$ cat config.mk
export PLATFORM = asap7
export DESIGN_NAME = instr_fetch
export DESIGN_NICKNAME = d
export VERILOG_FILES = /design/src/rtl/instr_fetch.sv
export SDC_FILE = /design/constraint.sdc
export NUM_CORES = 1
export LEC_CHECK = 0
export ABC_AREA = 0
export BUFFER_PORTS_ARGS = -buffer_cell BUFx4_ASAP7_75t_R
export CAP_MARGIN = 10
export CORE_MARGIN = 1
export CORE_UTILIZATION = 59
export CORNER = BC
export CTS_CLUSTER_DIAMETER = 5
export CTS_CLUSTER_SIZE = 25
export DETAILED_ROUTE_END_ITERATION = 7
export HOLD_SLACK_MARGIN = 15.0
export PLACE_DENSITY = 0.79
export RECOVER_POWER = 25
export SYNTH_ARGS = -nofsm -noshare
export SYNTH_HDL_FRONTEND = slang
export SYNTH_SLANG_ARGS = --single-unit
$ cat constraint.sdc
# times in ps, capacitances in fF
create_clock -name clk -period 405 [get_ports clk]
set_clock_uncertainty 5 [all_clocks]
set_input_delay 81 -clock clk [delete_from_list [all_inputs] [get_ports clk]]
set_output_delay 81 -clock clk [all_outputs]
set_load 5 [all_outputs]
$ cat src/rtl/instr_fetch.sv
// rtl/instr_fetch.sv - instruction fetch stage with hold buffer, redirect and HLT handling
module instr_fetch #(
    parameter logic [15:0] RESET_PC = 16'h0000
) (
    input  logic        clk,
    input  logic        rst_n,
    input  logic        stall,
    input  logic        redirect,
    input  logic [15:0] redirect_pc,
    output logic        imem_req,
    output logic [15:0] imem_addr,
    input  logic        imem_rdy,
    input  logic [15:0] imem_data,
    output logic        ifid_valid,
    output logic [15:0] ifid_instr,
    output logic [15:0] ifid_pc,
    output logic        halted
);

    typedef enum logic [1:0] {
        FETCH   = 2'd0,
        DISCARD = 2'd1,
        HALTED  = 2'd2
    } state_t;

    state_t      state, state_nxt;

    logic [15:0] pc, pc_nxt;
    logic [15:0] req_addr, req_addr_nxt;
    logic        pending, pending_nxt;
    // Goes high on the first clock after reset release so no request is
    // raised combinationally while reset is still asserted.
    logic        armed;

    logic        hold_valid, hold_valid_nxt;
    logic [15:0] hold_instr, hold_instr_nxt;
    logic [15:0] hold_pc, hold_pc_nxt;

    logic        ifid_valid_nxt;
    logic [15:0] ifid_instr_nxt, ifid_pc_nxt;

    logic        issue;
    logic        done;
    logic        load;
    logic [15:0] load_instr, load_pc;

    // A fresh request is only raised when nothing is outstanding or buffered.
    assign issue     = armed && (state == FETCH) && !pending && !hold_valid
                       && !stall && !redirect;
    // An outstanding request keeps its original address until it completes.
    assign imem_req  = pending || issue;
    assign imem_addr = pending ? req_addr : pc;
    assign done      = imem_req && imem_rdy;
    assign halted    = (state == HALTED);

    // Next-state, PC, hold buffer and IF/ID selection.
    always_comb begin
        state_nxt      = state;
        pc_nxt         = pc;
        req_addr_nxt   = req_addr;
        pending_nxt    = pending;
        hold_valid_nxt = hold_valid;
        hold_instr_nxt = hold_instr;
        hold_pc_nxt    = hold_pc;
        ifid_valid_nxt = ifid_valid;
        ifid_instr_nxt = ifid_instr;
        ifid_pc_nxt    = ifid_pc;
        load           = 1'b0;
        load_instr     = imem_data;
        load_pc        = pc + 16'd1;

        if (issue && !imem_rdy) begin
            pending_nxt  = 1'b1;
            req_addr_nxt = pc;
        end
        if (pending && imem_rdy) begin
            pending_nxt = 1'b0;
        end

        if (redirect) begin
            // Redirect wins over stall; any data returning now is wrong-path.
            pc_nxt         = redirect_pc;
            ifid_valid_nxt = 1'b0;
            hold_valid_nxt = 1'b0;
            state_nxt      = (pending && !imem_rdy) ? DISCARD : FETCH;
        end else begin
            case (state)
                FETCH: begin
                    // While in FETCH the PC equals the address being fetched.
                    if (done) begin
                        pc_nxt = pc + 16'd1;
                        if (stall) begin
                            hold_valid_nxt = 1'b1;
                            hold_instr_nxt = imem_data;
                            hold_pc_nxt    = pc + 16'd1;
                        end else begin
                            load = 1'b1;
                        end
                    end else if (hold_valid && !stall) begin
                        load           = 1'b1;
                        load_instr     = hold_instr;
                        load_pc        = hold_pc;
                        hold_valid_nxt = 1'b0;
                    end

                    if (load) begin
                        ifid_valid_nxt = 1'b1;
                        ifid_instr_nxt = load_instr;
                        ifid_pc_nxt    = load_pc;
                        if (load_instr[15:12] == 4'b1111) begin
                            state_nxt = HALTED;
                        end
                    end else if (!stall) begin
                        ifid_valid_nxt = 1'b0;
                    end
                end
                DISCARD: begin
                    // Old-address data is dropped; PC already holds the target.
                    if (done) begin
                        state_nxt = FETCH;
                    end
                    if (!stall) begin
                        ifid_valid_nxt = 1'b0;
                    end
                end
                HALTED: begin
                    // HLT stays visible until decode consumes it.
                    if (!stall) begin
                        ifid_valid_nxt = 1'b0;
                    end
                end
                default: begin
                    state_nxt = FETCH;
                end
            endcase
        end
    end

    // State register.
    always_ff @(posedge clk or negedge rst_n) begin
        if (!rst_n) begin
            state <= FETCH;
        end else begin
            state <= state_nxt;
        end
    end

    // PC, request tracking, hold buffer and IF/ID pipeline registers.
    always_ff @(posedge clk or negedge rst_n) begin
        if (!rst_n) begin
            armed      <= 1'b0;
            pc         <= RESET_PC;
            req_addr   <= RESET_PC;
            pending    <= 1'b0;
            hold_valid <= 1'b0;
            hold_instr <= 16'h0000;
            hold_pc    <= 16'h0000;
            ifid_valid <= 1'b0;
            ifid_instr <= 16'h0000;
            ifid_pc    <= 16'h0000;
        end else begin
            armed      <= 1'b1;
            pc         <= pc_nxt;
            req_addr   <= req_addr_nxt;
            pending    <= pending_nxt;
            hold_valid <= hold_valid_nxt;
            hold_instr <= hold_instr_nxt;
            hold_pc    <= hold_pc_nxt;
            ifid_valid <= ifid_valid_nxt;
            ifid_instr <= ifid_instr_nxt;
            ifid_pc    <= ifid_pc_nxt;
        end
    end

endmodule

==> flow_summary.toml <==
[outcome]
outcome = "finished with violations"
violations = "max-capacitance violations, max-slew violations"

[yosys]
netlist_area_um2 = 79.8
synth_warnings = 1
synth_top_cell_by_area = "DFFASRHQNx1"
ys.flop_type = "DFFASRHQNx1"
yosysMostFrequentCell = "DFFASRHQNx1"
syn_avg_cell_area_um2 = 0.147
ys_types = 36
synthArstFlopShare_pct = 100
yosysSeqAreaShare_pct = 48.5
yosys.area.top_type_share_pct = 48.5
ys_ff_latch = 102
synthTopCellsByCount = "DFFASRHQNx1, INVx1, AO21x1"
synthesis.instances = 542
synth_top_cells_by_area = "DFFASRHQNx1, AOI21x1, AO21x1, NAND2x1, OA211x2"

[routing]
drtAntennaViolNets = 0
wire_per_inst_um = 1.89
dr.max_layer_used = "M5"
routed_wl_um = 1510
first_iter_violations = 186
wl_m4_um = 172
viasPerCell = 6.98
drt-m2-wl_um = 555
drc = 0
vias = 5583
wl_m3_um = 732
drt_pass1_iterations = 4

[power_and_ir_drop]
internal_power_uw = 800
ir_drop_mv = 4.47
p_switching_uw = 432
combPwrFrac_pct = 35.2
p_leak_nw = 49.8
clkPwrFrac_pct = 18.3
swShare_pct = 35.1
p_per_area_mw_per_mm2 = 13000
pwr-share-seq_pct = 46.4

[placed_design]
place_ws_ps = 120
dpl-instance-area_um2 = 93.0
port_buffers = 87
place_hpwl_um = 1080
finalWeightedCongestion = 0.537

[timing]
period_share_pct = 82.9
final_hold_viol_count = 0
rsz0062_at_grt = "false"
slew_viol_final = 103
period_minus_slack_ps = 336
fin_ws_ps = 69.2
fmax_ghz = 2.98
tightest_slew_ps = 349
setup_viol = 0
relSlewSlack_pct = -8.95
fin_tns_setup_ps = 0

[floorplanning]
dieArea_um2 = 186
coreArea_um2 = 131
io_pins = 88
start_util_pct = 60.9
die_y_um = 13.6
die_w_um = 13.6
rows = 42

[cts]
root_buffer = "BUFx4"
cts-buffers-inserted = 9
path_clk_slew_ps = 21
cts_tree = "done"
cts_max_level = 3
cts.sinks = 102
insertion_delay_ps = 49
cts_resized = 0
hold_buffers = 0
cts_setup_buffers = 0
clockBufferDepth = 2

[grt]
grt_pass1_vias = 5186
grt_pass1_wl_um = 2480
grt_overflow = 0
grt_max_degree = 103
grt_usage_pct = 10.4

[worst_setup_path]
crit_chain = "INVx1 > BUFx3 > NAND2x1 > OA21x2 > BUFx4"
cp.arrival_ps = 250
path_buf_inv = 3
worst_setup_path_start_kind = "flip-flop"
end_kind = "output port"
cpPeakStageDelay_ps = 71
worst_path_dominant_cell_family = "flip-flops"
path_max_fanout = 31
slowest_stage = "DFFASRHQNx1"
cp.required_ps = 319
path_class = "flip-flop to output port"

[final_layout]
multi_input_area_um2 = 35.5
area_growth_pct = 18.9
drive_gt1_share_pct = 30.7
post-route-util_pct = 72.4
diodes = 0
seq_area_um2 = 38.7
nets = 748
fillers = 709
fin_area_um2 = 94.9

[run]
drv_cap = 1

[worst_hold_path]
worstHoldPathType = "flip-flop to flip-flop"
metrics by stage:
stage,hold slack [ps],instances,power [mW]
after global routing,35.6,800,1.27
after CTS,33.9,800,1.23
final,33.8,800,1.23
after detailed placement,33.9,784,1.02
after floorplan,32.1,644,0.885
after global placement,33.4,784,1.01
sequential cells by signal, summed over array words and instances, names as in the netlist:
name        cells
armed           1
hold_instr     16
hold_pc        16
hold_valid      1
ifid_instr     16
ifid_pc        16
ifid_valid      1
pc             16
pending         1
req_addr       16
state           2
cell usage in the layout (no fill, tap or decap), types with 2 or more instances in the layout:
| master | instances |
|---|---|
| OAI21x1 | 6 |
| INVx1 | 57 |
| OR4x2 | 2 |
| OR2x2 | 2 |
| AND2x2 | 38 |
| AND4x1 | 3 |
| OR5x1 | 3 |
| DFFASRHQNx1 | 102 |
| AND3x1 | 4 |
| BUFx3 | 5 |
| TIEHIx1 | 103 |
| OR3x1 | 12 |
| AOI21x1 | 50 |
| AO32x1 | 2 |
| OA21x2 | 21 |
| BUFx4 | 95 |
| NAND2x1 | 46 |
| NOR2x1 | 32 |
| BUFx2 | 2 |
| AO22x1 | 6 |
| AO21x1 | 51 |
| OA211x2 | 29 |
| XNOR2x2 | 9 |
| AOI22x1 | 7 |
| OR4x1 | 8 |
| BUFx8 | 4 |
| XOR2x2 | 4 |
power groups by stage:
| stage | Combinational (mW) | Clock (mW) | Sequential [mW] |
|---|---|---|---|
| CTS | 0.436 | 0.228 | 0.571 |
| finish | 0.434 | 0.226 | 0.572 |
| detailed placement | 0.435 | 0 | 0.581 |
| global route | 0.452 | 0.238 | 0.579 |
| global placement | 0.431 | 0 | 0.579 |
| floorplan | 0.325 | 0 | 0.560 |
layout make-up:
type | count | area share [%]
Clock inverter | 2 | 0.169
Sequential cell | 102 | 40.8
Timing Repair Buffer | 93 | 9.94
Multi-Input combinational cell | 345 | 37.4
Clock buffer | 14 | 1.78
Tie cell | 103 | 4.75
Tap cell | 84 | 2.58
Inverter | 57 | 2.63
metal layers:
layer | track usage, % | vias up
M1 | - | 2052
M2 | 24.9 | 3110
M3 | 20.0 | 363
M4 | 3.15 | 58
M5 | 3.47 | 0
M6 | 0 | 0
M7 | 0 | -
cells by family (layout without fill, tap and decap cells):
group | after synthesis | count (layout) | share of synthesized area, %
xor+xnor | 13 | 13 | 2.61
buf+inv | 94 | 166 | 7.05
compound gates | 176 | 176 | 23.9
other cells | 1 | 103 | 0.0548
simple gates | 156 | 156 | 17.9
flops | 102 | 102 | 48.5
worst register-to-register path, stage by stage, from the launching register on:
cell	delay (ps)
DFFASRHQNx1	70
INVx1	19
BUFx3	36
AND4x1	35
BUFx3	42
NOR2x1	55
AO21x1	20
final timing paths:
| path | start | end | slack (ps) | cells past startpoint |
|---|---|---|---|---|
| max | pending | imem_addr[15] | 69 | 5 |
| min | ifid_pc[8] | ifid_pc[8] | 34 | 1 |
| max reg2reg | pending | hold_instr[11] | 118 | 6 |
| min reg2reg | ifid_pc[8] | ifid_pc[8] | 34 | 1 |
| max in group asynchronous | rst_n | hold_pc[9] | 234 | 1 |
| min in group asynchronous | rst_n | ifid_instr[10] | 88 | 1 |
(Power assumes the default switching activity.)
